File: src/rtl/fetch_queue.sv
// Instruction-fetch stage: issues sequential fetches, holds returned words in an
// in-order queue for decode, and cancels in-flight responses on redirect.
module fetch_queue #(
    parameter logic [31:0] RESET_PC = 32'h1c000000,
    parameter int unsigned DEPTH    = 4
) (
    input  logic        clk,
    input  logic        reset,
    output logic        inst_req,
    output logic [31:0] inst_addr,
    input  logic        inst_addr_ok,
    input  logic        inst_data_ok,
    input  logic [31:0] inst_rdata,
    input  logic        flush,
    input  logic [31:0] flush_target,
    input  logic        br_taken,
    input  logic [31:0] br_target,
    output logic        right_valid,
    input  logic        right_ready,
    output logic [31:0] PC,
    output logic [31:0] Inst
);

    localparam int unsigned PTR_W = $clog2(DEPTH);
    localparam int unsigned CNT_W = PTR_W + 1;

    logic [31:0]      fetch_pc;
    logic [31:0]      pc_q   [DEPTH];
    logic [31:0]      inst_q [DEPTH];
    logic             done_q [DEPTH];
    logic [PTR_W-1:0] head;
    logic [PTR_W-1:0] tail;
    logic [CNT_W-1:0] count;
    logic [CNT_W-1:0] cancel_cnt;

    logic             redirect;
    logic [31:0]      redirect_target;
    logic             issue;
    logic             pop;
    logic             fill_found;
    logic [PTR_W-1:0] fill_idx;
    logic [PTR_W-1:0] scan_idx;
    logic [CNT_W-1:0] pending;

    always_comb begin
        redirect        = flush | br_taken;
        redirect_target = flush ? flush_target : br_target;
        inst_req        = ~reset & ~redirect & (count < CNT_W'(DEPTH));
        inst_addr       = fetch_pc;
        right_valid     = done_q[head];
        PC              = pc_q[head];
        Inst            = inst_q[head];
        issue           = inst_req & inst_addr_ok;
        pop             = right_valid & right_ready;
    end

    // Walk live entries from head: first not-done entry receives the next
    // response, and the not-done total is what a redirect must cancel.
    always_comb begin
        fill_found = 1'b0;
        fill_idx   = '0;
        scan_idx   = '0;
        pending    = '0;
        for (int unsigned i = 0; i < DEPTH; i++) begin
            scan_idx = head + PTR_W'(i);
            if ((CNT_W'(i) < count) && !done_q[scan_idx]) begin
                pending = pending + CNT_W'(1);
                if (!fill_found) begin
                    fill_found = 1'b1;
                    fill_idx   = scan_idx;
                end
            end
        end
    end

    always_ff @(posedge clk) begin
        if (reset) begin
            fetch_pc   <= RESET_PC;
            pc_q       <= '{default: '0};
            inst_q     <= '{default: '0};
            done_q     <= '{default: 1'b0};
            head       <= '0;
            tail       <= '0;
            count      <= '0;
            cancel_cnt <= '0;
        end else if (redirect) begin
            fetch_pc   <= redirect_target;
            done_q     <= '{default: 1'b0};
            head       <= '0;
            tail       <= '0;
            count      <= '0;
            cancel_cnt <= cancel_cnt + pending - CNT_W'(inst_data_ok);
        end else begin
            if (issue) begin
                pc_q[tail]   <= fetch_pc;
                done_q[tail] <= 1'b0;
                tail         <= tail + PTR_W'(1);
                fetch_pc     <= fetch_pc + 32'd4;
            end
            if (inst_data_ok) begin
                if (cancel_cnt != '0) begin
                    cancel_cnt <= cancel_cnt - CNT_W'(1);
                end else if (fill_found) begin
                    inst_q[fill_idx] <= inst_rdata;
                    done_q[fill_idx] <= 1'b1;
                end
            end
            // Popped slots must read not-done so an empty queue shows no valid.
            if (pop) begin
                done_q[head] <= 1'b0;
                head         <= head + PTR_W'(1);
            end
            case ({issue, pop})
                2'b10:   count <= count + CNT_W'(1);
                2'b01:   count <= count - CNT_W'(1);
                default: count <= count;
            endcase
        end
    end

endmodule

File: config.mk
export PLATFORM = asap7
export DESIGN_NAME = fetch_queue
export DESIGN_NICKNAME = d
export VERILOG_FILES = /design/src/rtl/fetch_queue.sv
export SDC_FILE = /design/constraint.sdc
export NUM_CORES = 1
export LEC_CHECK = 0
export BUFFER_PORTS_ARGS = -buffer_cell BUFx2_ASAP7_75t_R
export CAP_MARGIN = 20
export CORE_MARGIN = 2.5
export CORE_UTILIZATION = 50
export CORNER = TC
export CTS_BUF_LIST = BUFx4_ASAP7_75t_R BUFx8_ASAP7_75t_R
export CTS_CLUSTER_DIAMETER = 25
export DETAILED_ROUTE_END_ITERATION = 7
export GPL_ROUTABILITY_DRIVEN = 1
export PLACE_DENSITY = 0.72
export SLEW_MARGIN = 10
export SYNTH_ARGS = -nofsm -noshare
export SYNTH_HDL_FRONTEND = slang
export SYNTH_SLANG_ARGS = --single-unit
File: constraint.sdc
# times in ps, capacitances in fF
create_clock -name clk -period 580 [get_ports clk]
set_input_delay 58 -clock clk [delete_from_list [all_inputs] [get_ports clk]]
set_output_delay 58 -clock clk [all_outputs]
set_load 5 [all_outputs]
Word-level counts from Yosys, hierarchy flattened
Index checks and enable logic that the tools add are counted.
{"block": "totals", "wordCells": 146, "out_inout_bits": 98, "inputBits": 103, "reg_bits": 302}
{"block": "classes", "magnitude_cmp": 14, "addsub": 13, "muxes": 61, "bitwise_logic": 19, "eq_ne": 2, "n_reduce_logical": 20}
{"cell": "32-bit two-way mux", "count": 9}
{"cell": "128-bit bitwise mux", "count": 2}
{"cell": "32-bit binary-select mux with 2-bit select", "count": 2}
{"cell": "32-bit demux with 2-bit select", "count": 2}
{"cell": "4-bit two-way mux", "count": 9}
{"cell": "32-bit by 3-bit adder with 32-bit output (second input constant)", "count": 1}
{"cell": "3-bit >= comparator (second input constant)", "count": 6}
{"cell": "3-bit two-way mux", "count": 6}
{"cell": "2-bit NOT with 3-bit output", "count": 6}
{"cell": "1-bit two-way mux", "count": 16}
{"cell": "2-bit two-way mux", "count": 7}
{"cell": "3-bit by 1-bit adder with 3-bit output (second input constant)", "count": 4}
{"cell": "3-bit by 1-bit < comparator with 1-bit output (second input constant)", "count": 3}
{"cell": "4-bit AND", "count": 2}
{"cell": "1-bit binary-select mux with 2-bit select", "count": 4}
{"cell": "4-bit NOT", "count": 2}
{"cell": "2-bit nonzero test", "count": 4}
{"cell": "1-bit logical AND", "count": 7}
{"cell": "1-bit demux with 2-bit select", "count": 3}
{"cell": "1-bit by 3-bit < comparator with 1-bit output (first input constant)", "count": 2}
{"cell": "2-bit by 3-bit < comparator with 1-bit output (first input constant)", "count": 2}
{"cell": "3-bit case mux with 2 select lines", "count": 1}
{"cell": "3-bit by 1-bit subtractor with 3-bit output (second input constant)", "count": 2}
{"cell": "2-bit by 1-bit adder with 2-bit output (second input constant)", "count": 2}
{"cell": "other kinds (15)", "count": 25}

Logic depth before layout (Yosys ltp)
Gate-level depths: netlist (run 1).
{"block": "logic_depth", "ltp_word": 26, "ltp_mapped": 13, "mapped_depth_nobuf": 12}

Least setup slack after synthesis (run 1)
No wires, ideal clock.
{"block": "synth_timing", "kind": "register to register", "from": "register head[0]", "to": "register cancel_cnt[2]", "arrival_ps": 448.1, "n_path_buf": 1, "setup_time_ps": 20.2, "stages_incl_launch_ff": 14, "slack_ps": 111.8, "period_less_slack_ps": 468.2, "required_ps": 559.8, "path_cell_list": "DFFHQNx1 -> BUFx3 -> INVx2 -> AOI21x1 -> AO221x1 -> XNOR2x2 -> XNOR2x2 -> XNOR2x2 -> NOR2x1 -> FAx1 -> XNOR2x2 -> XNOR2x2 -> XNOR2x2 -> OA211x2"}
{"block": "synth_between", "elab_chain_len": 16, "elab_cells_between_ends": 37, "cone_classes": "add/sub (8); mux (17); bitwise (4); reduce/logical (8)"}
{"element": "start: declaration", "line_no": "31", "rtl": "logic [PTR_W-1:0] head;"}
{"element": "start signal: assignment", "line_no": "111", "rtl": "head <= head + PTR_W'(1);"}
{"element": "2-bit NOT with 3-bit output (not written as such)", "line_no": "66", "rtl": "if ((CNT_W'(i) < count) && !done_q[scan_idx]) begin"}
{"element": "1-bit binary-select mux with 2-bit select", "line_no": "66"}
{"element": "1-bit two-way mux (not written as such) (2 in series)", "line_no": "66"}
{"element": "1-bit zero test", "line_no": "66"}
{"element": "1-bit logical AND", "line_no": "66"}
{"element": "1-bit two-way mux", "line_no": "66"}
{"element": "3-bit by 1-bit adder with 3-bit output", "line_no": "67", "rtl": "pending = pending + CNT_W'(1);"}
{"element": "3-bit two-way mux", "line_no": "66"}
{"element": "3-bit by 1-bit adder with 3-bit output", "line_no": "67"}
{"element": "3-bit two-way mux", "line_no": "66"}
{"element": "3-bit by 1-bit adder with 3-bit output", "line_no": "67"}
{"element": "3-bit two-way mux *", "line_no": "66"}
{"element": "3-bit adder *", "line_no": "92", "rtl": "cancel_cnt <= cancel_cnt + pending - CNT_W'(inst_data_ok);"}
{"element": "3-bit by 1-bit subtractor with 3-bit output *", "line_no": "92"}
{"element": "3-bit two-way mux *", "line_no": "86", "rtl": "end else if (redirect) begin"}
{"element": "end signal: assignment", "line_no": "92"}
{"element": "end signal: assignment", "line_no": "102", "rtl": "cancel_cnt <= cancel_cnt - CNT_W'(1);"}
{"element": "end: declaration", "line_no": "34", "rtl": "logic [CNT_W-1:0] cancel_cnt;"}
Mark *: on every way between the ends. The rest lies on a longest branch, timed or not. The select of a mux whose other input is x is not followed.
A chain may end at the register's enable or synchronous reset.

Worst setup path after layout (run 1)
{"block": "layout_timing", "from": "register head[1]", "to": "register done_q[2] (netlist name)"}
{"block": "layout_between", "elab_chain_len": 26, "elab_cells_between_ends": 59, "cone_classes": "add/sub (3); order compare (4); mux (33); bitwise (9); reduce/logical (10)"}
{"element": "parallel branches: the longest is 25 deep, another holds 2-bit by 1-bit adder with 2-bit output"}
{"element": "4-bit two-way mux *", "line_no": "109", "rtl": "if (pop) begin"}
{"element": "end signal: assignment", "line_no": "81", "rtl": "done_q <= '{default: 1'b0};"}
{"element": "end signal: assignment", "line_no": "88", "rtl": "done_q <= '{default: 1'b0};"}
{"element": "end signal: indexed assignment", "line_no": "110", "rtl": "done_q[head] <= 1'b0;"}
{"element": "end: declaration", "line_no": "30", "rtl": "logic done_q [DEPTH];"}
Mark *: on every way between the ends. The select of a mux whose other input is x is not followed.

==> results.py, run 1 <==
metrics = {
    "routing": {
        "drtPass1Iterations": 4,
        "drtIter0Drc": 344,
        "drt-total-wl_mm": 5.416,
        "via_per_inst": 8.443,
        "wire_per_inst_um": 2.768,
        "drc": 0,
        "final_antenna_net_count": 0,
        "num_vias": 16520,
    },
    "floorplan": {
        "coreArea_um2": 446.9,
        "row_count": 78,
        "start_util": 0.5068,
        "die_w_um": 26.28,
        "ios": 201,
        "die_area_um2": 690.8,
        "die_height_um": 26.28,
    },
    "global_route": {
        "grt_max_degree": 154,
        "grt_pass1_wl_mm": 8.156,
        "grt_pass1_vias": 14430,
        "grt_overflow_total": 0,
        "grt_usage": 0.08979,
    },
    "final_layout": {
        "num_antenna_cells": 0,
        "area_delta_synth_final_pct": 9.629,
        "fill_cells": 2242,
        "final_nets": 1884,
        "fin_util": 0.5556,
        "drive_above_1_share": 0.3881,
    },
    "outcome": {
        "status": "finished, final reports clean",
    },
    "yosys": {
        "synth_common_cells": "DFFHQNx1, OA211x2, NAND2x1",
        "yosysTopAreaCellShare": 0.3888,
        "synth.distinct_cells": 34,
        "yosys_warnings": 1,
        "synth_ff_type": "DFFHQNx1",
        "ys_async_sr_fraction": 0,
        "yosys-top-cells-area": "DFFHQNx1, OA211x2, AOI221x1",
        "synth_fp_nets": 1736,
        "synth_area_um2": 226.5,
        "seq_area_frac_synth": 0.3888,
        "yosys.area.top_type": "DFFHQNx1",
        "ys_seq_elements": 302,
        "avgSynthCellArea_um2": 0.1388,
        "synth.most_common_cell": "DFFHQNx1",
        "synth_cells": 1632,
    },
    "clock_tree": {
        "htree_levels": 2,
        "clockRootBuffer": "BUFx4",
        "clk_pin_slew_ps": 15,
        "ctsHoldBuffers": 22,
        "clockBufferDepth": 3,
        "cts_tree": "built",
        "clock_latency_ps": 100,
        "cts_buffers": 38,
        "cts_setup_buffers": 0,
        "cts.sinks": 302,
        "cts-resized-gates": 0,
    },
    "timing": {
        "slew_headroom": 0.2182,
        "hold_violations": 0,
        "fin_crit_ps": 523.0,
        "max_freq_mhz": 1912,
        "worst_pin_slew_ps": 250.2,
        "rsz0062_at_grt": "false",
        "layout_setup_ws_ps": 56.97,
        "layout_worst_path_cycle_share": 0.9018,
        "setup_tns_ps": 0,
        "setup_viol": 0,
        "skew_ps": 8.253,
        "finalMaxSlewViolations": 0,
    },
    "setup_path": {
        "cp_data_required_time_ps": 676,
        "crit_type": "reg2reg",
        "r2r_end": "done_q[2]",
        "slowest_delay_ps": 87,
        "end_kind": "flop",
        "reg2reg_from": "head[1]",
        "rr_worst_depth": 10,
        "cp_cell_sequence": "INVx2 -> BUFx3 -> AO211x2 -> AO221x1 -> AO21x1 -> OA22x2 -> NOR2x1 -> BUFx3 -> AO22x1 -> OA211x2",
        "cp.arrival_ps": 619,
        "startpoint_type": "flop",
        "crit_path_frequent_cell": "BUFx3",
        "critPathMaxFanout": 69,
        "r2r_setup_slack_ps": 57,
        "critPathSlowestCell": "BUFx3",
    },
    "power_and_ir_drop": {
        "ir_drop_uv": 3093,
        "power_density_nw_per_um2": 5045,
        "p_leak_nw": 235.6,
    },
    "worst_hold_path": {
        "whs_endpoint": "inst_q[52]",
        "hold_start": "inst_rdata[20]",
        "hp-class": "in2reg",
        "hold_depth": 3,
    },
    "placed_design": {
        "dp_worst_setup_slack_ps": 68.31,
        "dp_hpwl_mm": 3.540,
        "io_buffers": 200,
        "place_congestion": 0.5417,
    },
    "run": {
        "max_cap_viol_count": 0,
    },
}
## per-stage QoR
step                cell area, um2  hold slack, ps  power (W)  cells
floorplan                    226.5           55.04  0.0007420   1632
global placement             236.9           56.99  0.0007719   1860
detailed placement           236.9           57.45  0.0007725   1860
CTS                          247.3         0.01030   0.001255   1943
global route                 248.3         0.08918   0.001282   1957
finish                       248.3           6.337   0.001253   1957
## critical path, delay by kind of cell (launching register included)
kind | cells | cell delay, ps
AOI/OAI and AO/OA | 6 | 225
buffers and inverters | 3 | 166
DFF | 1 | 86
and+or+nand+nor | 1 | 17
## layout make-up
cell class | count | area [um2] | area share
clock buffer | 58 | 8.617 | 0.03470
timing repair buffer | 264 | 19.92 | 0.08020
clock inverter | 3 | 0.1895 | 0.0007633
sequential | 302 | 88.11 | 0.3548
inverter | 117 | 5.190 | 0.02090
multi-input combinational | 1057 | 121.8 | 0.4903
tap | 156 | 4.549 | 0.01832
## sequential cells by signal (all words and copies together), names as in the netlist
signal / flops
tail: 2
done_q: 4
head: 2
inst_q: 128
inst_addr: 32
cancel_cnt: 3
count: 3
pc_q: 128
## worst max path at each step
stage | startpoint | endpoint
CTS | head[1] | inst_q[41]
floorplan | head[0] | cancel_cnt[2]
global route | head[1] | inst_q[43]
finish | head[1] | done_q[2]
global placement | head[0] | cancel_cnt[2]
detailed placement | head[0] | cancel_cnt[2]
## logic make-up after synthesis
logic type,after synthesis,synth area share
AOI/OAI and AO/OA,590,0.3479
and+or+nand+nor,443,0.1724
DFF,302,0.3888
buffers and inverters,273,0.07370
xor gates and xnor gates,23,0.01628
adders and majority gates,1,0.0009011
## layer usage
metal	share of wire	wire length (um)	track usage
M2	0.38	2063	0.2099
M3	0.46	2476	0.1699
M4	0.13	705	0.03876
M5	0.031	170	0.02018
M6	0	0	0
M7	0	0	0
## layout by cell type, fill, tap and decap left out, drive strengths merged, types with 9 or more instances in the layout
master	Yosys	layout
NAND2	218	218
INV	117	120
OR2	71	71
BUF	156	322
OR4	11	11
AOI22	9	9
AND2	27	27
OA21	13	13
XNOR2	22	22
NOR2	53	53
OA211	226	226
AND3	22	22
OR3	34	34
AO221	16	16
OAI21	73	73
DFFHQN	302	302
AOI221	129	129
AO21	99	99
## where the power goes
group          switching [W]  leakage (nW)  internal (W)
logic              0.0000632           158     0.0000523
registers          0.0000108          66.5      0.000631
clock network       0.000216          11.5      0.000279
No activity file was read; power rests on OpenSTA's default activity.
==> run 2: changes to the inputs <==
--- a/config.mk
+++ b/config.mk
@@ -12,9 +12,11 @@
 export CORNER = TC
 export CTS_BUF_LIST = BUFx4_ASAP7_75t_R BUFx8_ASAP7_75t_R
 export CTS_CLUSTER_DIAMETER = 25
+export CTS_CLUSTER_SIZE = 10
 export DETAILED_ROUTE_END_ITERATION = 7
 export GPL_ROUTABILITY_DRIVEN = 1
 export PLACE_DENSITY = 0.72
+export REMOVE_ABC_BUFFERS = 1
 export SLEW_MARGIN = 10
 export SYNTH_ARGS = -nofsm -noshare
 export SYNTH_HDL_FRONTEND = slang
==> results.py, run 2 (same netlist as run 1, synthesis figures left out) <==
metrics = {
    "routing": {
        "final_antenna_net_count": 0,
        "drtPass1Iterations": 4,
        "drtIter0Drc": 385,
        "drt-total-wl_mm": 5.406,
        "wire_per_inst_um": 2.807,
        "via_per_inst": 8.568,
        "num_vias": 16500,
        "drc": 0,
    },
    "power_and_ir_drop": {
        "ir_drop_uv": 2125,
        "power_density_nw_per_um2": 4827,
        "combinationalPowerShare": 0.096,
        "clkPwrFrac": 0.364,
        "power.internal_w": 0.0009050,
        "power_switching_share": 0.2374,
        "p_leak_nw": 233.6,
        "p_switching_w": 0.0002819,
        "p_seq_frac": 0.540,
    },
    "setup_path": {
        "crit_buf_inv": 2,
        "rr_worst_depth": 12,
        "reg2reg_from": "head[0]",
        "cp_cell_sequence": "BUFx10 -> NAND2x1 -> OA211x2 -> AO21x1 -> BUFx2",
        "critPathSlowestCell": "DFFHQNx3",
        "crit_type": "reg2out",
        "r2r_setup_slack_ps": 65,
        "end_kind": "output port",
        "cp.arrival_ps": 483,
        "cp_top_family": "flip-flops",
        "cp_data_required_time_ps": 522,
        "cp-startpoint": "head[0]",
        "slowest_delay_ps": 98,
        "startpoint_type": "flop",
        "r2r_end": "cancel_cnt[2]",
        "critPathMaxFanout": 174,
        "cp.depth": 5,
    },
    "floorplan": {
        "start_util": 0.5068,
        "row_count": 78,
        "ios": 201,
        "die_height_um": 26.28,
        "die_area_um2": 690.8,
        "die_w_um": 26.28,
        "coreArea_um2": 446.9,
    },
    "final_layout": {
        "num_antenna_cells": 0,
        "fin_cells": 1926,
        "fill_cells": 2221,
        "mostFrequentLayoutCells": "DFFHQNx1, OA211x2, NAND2x1",
        "final_area_um2": 245.9,
        "drive_above_1_share": 0.3774,
        "final_common_cell": "DFFHQNx1",
        "area_delta_synth_final_pct": 8.567,
        "seqCellArea_um2": 88.11,
        "final_nets": 1867,
        "multi_input_area_um2": 121.8,
        "fin_util": 0.5502,
    },
    "worst_hold_path": {
        "whs_endpoint": "inst_addr[8]",
        "hp-class": "in2reg",
        "hold_start": "br_target[8]",
        "hold_depth": 4,
    },
    "clock_tree": {
        "cts.sinks": 302,
        "clockRootBuffer": "BUFx4",
        "cts_buffers": 36,
        "clock_latency_ps": 97,
        "ctsHoldBuffers": 9,
        "clk_pin_slew_ps": 16,
        "cts_tree": "built",
        "htree_levels": 2,
        "cts_setup_buffers": 0,
        "cts-resized-gates": 0,
        "clockBufferDepth": 3,
    },
    "timing": {
        "rsz0062_at_grt": "false",
        "layout_worst_path_cycle_share": 0.9326,
        "max_freq_mhz": 1849,
        "skew_ps": 6.768,
        "worst_pin_slew_ps": 329.8,
        "hold_violations": 0,
        "setup_tns_ps": 0,
        "finalMaxSlewViolations": 24,
        "fin_crit_ps": 540.9,
        "slew_headroom": -0.03069,
        "setup_viol": 0,
    },
    "global_route": {
        "globalRoute.busiestLayer": "M2",
        "grt_max_degree": 175,
        "grt_pass1_wl_mm": 8.158,
        "globalRoutem4Util": 0.03909,
        "m2_usage": 0.2101,
        "grt_overflow_total": 0,
        "grt_usage": 0.08982,
        "grt_util_m3": 0.1689,
        "grt_pass1_vias": 14530,
    },
    "run": {
        "max_cap_viol_count": 0,
    },
    "placed_design": {
        "dp_hpwl_mm": 3.486,
        "place_congestion": 0.5555,
        "dp_cells": 1864,
        "io_buffers": 200,
        "place_area_um2": 237.5,
    },
    "outcome": {
        "violations": "max-slew violations",
        "status": "finished with violations",
    },
}
[run 2: how the worst max path moves through the flow]
stage / slack (ps) / to
floorplan: -1130 / inst_q[100]
global placement: 73 / inst_q[53]
detailed placement: 66 / inst_q[60]
CTS: 56 / inst_q[60]
global route: 48 / inst_q[35]
finish: 39 / Inst[3]
[run 2: worst reg2reg max path: stages (launching register included)]
cell      delay, ps
DFFHQNx3         98
AND2x2           40
AOI21x1          30
AO221x1          53
XNOR2x2          44
XNOR2x2          29
XNOR2x2          34
NOR2x1           17
FAx1             30
XNOR2x2          41
XNOR2x2          29
XNOR2x2          34
OA211x2          30
[run 2: through the flow]
step                      setup slack, ps  total power (W)  hold WS [ps]
after floorplan                     -1130        0.0007313         53.69
after global placement              72.59        0.0007720         57.03
after detailed placement            66.40        0.0007726         57.30
after CTS                           56.12         0.001190        0.3529
after global routing                47.66         0.001214       0.06810
final                               39.09         0.001187         7.162
[run 2: final cells by class]
class	instances	share of cell area
clock inverters	1	0.001304
well taps	156	0.01850
multi-input cells	1057	0.4951
inverters	117	0.02111
repair buffers	249	0.07796
flip-flops and latches	302	0.3583
clock buffers	44	0.02775
[run 2: metal layers]
layer	part of all wire	routed length [um]
M7	0	0
M6	0	0
M5	0.030	161
M4	0.13	690
M3	0.46	2484
M2	0.38	2070
[run 2: power groups by stage]
stage | Clock, W | Combinational [W] | Sequential (W)
2_1_floorplan | 0 | 0.0000722 | 0.000659
3_3_place_gp | 0 | 0.000112 | 0.000660
3_5_place_dp | 0 | 0.000112 | 0.000660
4_1_cts | 0.000435 | 0.000114 | 0.000641
5_1_grt | 0.000455 | 0.000119 | 0.000641
6_report | 0.000432 | 0.000114 | 0.000641
==> run 3: changes to the inputs <==
--- a/config.mk
+++ b/config.mk
@@ -7,16 +7,19 @@
 export LEC_CHECK = 0
 export BUFFER_PORTS_ARGS = -buffer_cell BUFx2_ASAP7_75t_R
 export CAP_MARGIN = 20
+export CELL_PAD_IN_SITES_DETAIL_PLACEMENT = 1
+export CELL_PAD_IN_SITES_GLOBAL_PLACEMENT = 1
 export CORE_MARGIN = 2.5
-export CORE_UTILIZATION = 50
+export CORE_UTILIZATION = 49
 export CORNER = TC
 export CTS_BUF_LIST = BUFx4_ASAP7_75t_R BUFx8_ASAP7_75t_R
 export CTS_CLUSTER_DIAMETER = 25
 export CTS_CLUSTER_SIZE = 10
 export DETAILED_ROUTE_END_ITERATION = 7
 export GPL_ROUTABILITY_DRIVEN = 1
-export PLACE_DENSITY = 0.72
+export PLACE_DENSITY_LB_ADDON = 0.1
 export REMOVE_ABC_BUFFERS = 1
+export SKIP_CTS_REPAIR_TIMING = 1
 export SLEW_MARGIN = 10
 export SYNTH_ARGS = -nofsm -noshare
 export SYNTH_HDL_FRONTEND = slang
==> results.py, run 3 (same netlist as run 1, synthesis figures left out) <==
metrics = {
    "global_route": {
        "globalRoutem4Util": 0.03984,
        "globalRoute.busiestLayer": "M2",
        "grt_usage": 0.09544,
        "grt_util_m3": 0.1897,
        "grt_pass1_wl_mm": 8.668,
        "grt_max_degree": 154,
        "m2_usage": 0.2120,
        "grt_pass1_vias": 15190,
        "grt_overflow_total": 0,
    },
    "timing": {
        "whs_ps": 6.368,
        "rsz0062_at_grt": "false",
        "setup_viol": 0,
        "layout_worst_path_cycle_share": 0.8973,
        "fin_crit_ps": 520.4,
        "hold_violations": 0,
        "layout_setup_ws_ps": 59.57,
        "slew_headroom": 0.2445,
        "worst_pin_slew_ps": 241.8,
        "skew_ps": 5.321,
        "finalMaxSlewViolations": 0,
        "max_freq_mhz": 1921,
    },
    "worst_hold_path": {
        "hold_depth": 2,
        "whs_endpoint": "inst_addr[0]",
        "hold_start": "flush_target[0]",
        "hp-class": "in2reg",
    },
    "floorplan": {
        "start_util": 0.5017,
        "ios": 201,
        "die_area_um2": 702.3,
        "die_height_um": 26.50,
        "die_w_um": 26.50,
        "row_count": 78,
        "coreArea_um2": 451.5,
    },
    "clock_tree": {
        "clockBufferDepth": 3,
        "htree_levels": 2,
        "clk_pin_slew_ps": 15,
        "cts_buffers": 36,
        "cts_tree": "built",
        "cts.sinks": 302,
        "clock_latency_ps": 83,
        "clockRootBuffer": "BUFx8",
    },
    "final_layout": {
        "area_delta_synth_final_pct": 8.297,
        "final_common_cell": "DFFHQNx1",
        "final_nets": 1852,
        "fin_util": 0.5433,
        "drive_above_1_share": 0.3728,
        "fin_cells": 1913,
        "num_antenna_cells": 0,
        "mostFrequentLayoutCells": "DFFHQNx1, OA211x2, NAND2x1",
        "final_area_um2": 245.3,
    },
    "setup_path": {
        "cp-startpoint": "head[0]",
        "r2r_setup_slack_ps": 60,
        "r2r_end": "cancel_cnt[2]",
        "crit_type": "reg2reg",
        "rr_worst_depth": 12,
        "reg2reg_from": "head[0]",
        "cp_data_required_time_ps": 655,
        "critPathMaxFanout": 16,
        "critPathSlowestCell": "DFFHQNx3",
        "slowest_delay_ps": 100,
        "cp_cell_sequence": "AND2x2 -> AOI21x1 -> AO221x1 -> XNOR2x2 -> XNOR2x2 -> XNOR2x2 -> NOR2x1 -> FAx1 -> XNOR2x2 -> XNOR2x2 -> XNOR2x2 -> OA211x2",
        "cp.arrival_ps": 595,
        "cp_top_family": "XOR/XNOR gates",
        "crit_buf_inv": 0,
        "startpoint_type": "flop",
        "crit_path_frequent_cell": "XNOR2x2",
        "end_kind": "flop",
    },
    "placed_design": {
        "dp_hpwl_mm": 3.749,
        "place_congestion": 0.5499,
        "dp_cells": 1866,
        "io_buffers": 200,
        "dp_worst_setup_slack_ps": 64.08,
        "place_area_um2": 237.7,
    },
    "routing": {
        "drtPass1Iterations": 5,
        "drc": 0,
        "wire_per_inst_um": 3.019,
        "num_vias": 16330,
        "final_antenna_net_count": 0,
        "drtIter0Drc": 357,
        "drt-total-wl_mm": 5.775,
        "via_per_inst": 8.536,
    },
    "power_and_ir_drop": {
        "p_leak_nw": 233.2,
        "power_density_nw_per_um2": 4929,
        "ir_drop_uv": 2604,
    },
    "outcome": {
        "status": "finished, final reports clean",
    },
    "run": {
        "max_cap_viol_count": 0,
    },
}
## run 3: cell count changes in the layout (fill, tap and decap cells not counted)
cell    delta
INVx3      +2
BUFx6f     -3
BUFx10     +1
BUFx8      +5
BUFx3      +4
BUFx4      -5
BUFx2     -17
## run 3: worst max-delay path by stage
stage	end	slack, ps	cells past startpoint
5_1_grt	cancel_cnt[2]	47	12
3_5_place_dp	cancel_cnt[2]	64	12
2_1_floorplan	inst_q[100]	-1130	8
3_3_place_gp	cancel_cnt[2]	71	12
4_1_cts	cancel_cnt[2]	61	12
6_report	cancel_cnt[2]	60	12
## run 3: cell type report
cell class | instances | area (um2)
sequential | 302 | 88.11
inverter | 117 | 5.190
tap | 156 | 4.549
clock inverter | 3 | 0.4666
timing repair buffer | 234 | 18.05
clock buffer | 44 | 7.188
multi-input combinational | 1057 | 121.8
fill | 3017 | 206.2
## run 3: worst reg2reg max path, stage by stage, from the launching register on
cell and delay (ps):
DFFHQNx3 100, AND2x2 42, AOI21x1 30, AO221x1 53, XNOR2x2 44, XNOR2x2 29
XNOR2x2 33, NOR2x1 16, FAx1 29, XNOR2x2 41, XNOR2x2 29, XNOR2x2 34
OA211x2 31
## run 3: metrics by stage
step           total power [W]  TNS [ps]
5_1_grt               0.001239         0
4_1_cts               0.001215         0
3_5_place_dp         0.0007739         0
2_1_floorplan        0.0007313   -220587
3_3_place_gp         0.0007731         0
6_report              0.001209         0
## run 3: layer usage
layer | vias to the layer above | wire length, um
M7 | - | 0
M6 | 0 | 0
M5 | 0 | 186
M4 | 152 | 616
M3 | 814 | 2766
M2 | 9262 | 2205
M1 | 6102 | -
## run 3: power by group
group          total [W]  switching, W  internal (W)
clock           0.000455      0.000215      0.000240
sequential      0.000641     0.0000107      0.000630
combinational   0.000113     0.0000631     0.0000496
total            0.00121      0.000289      0.000920
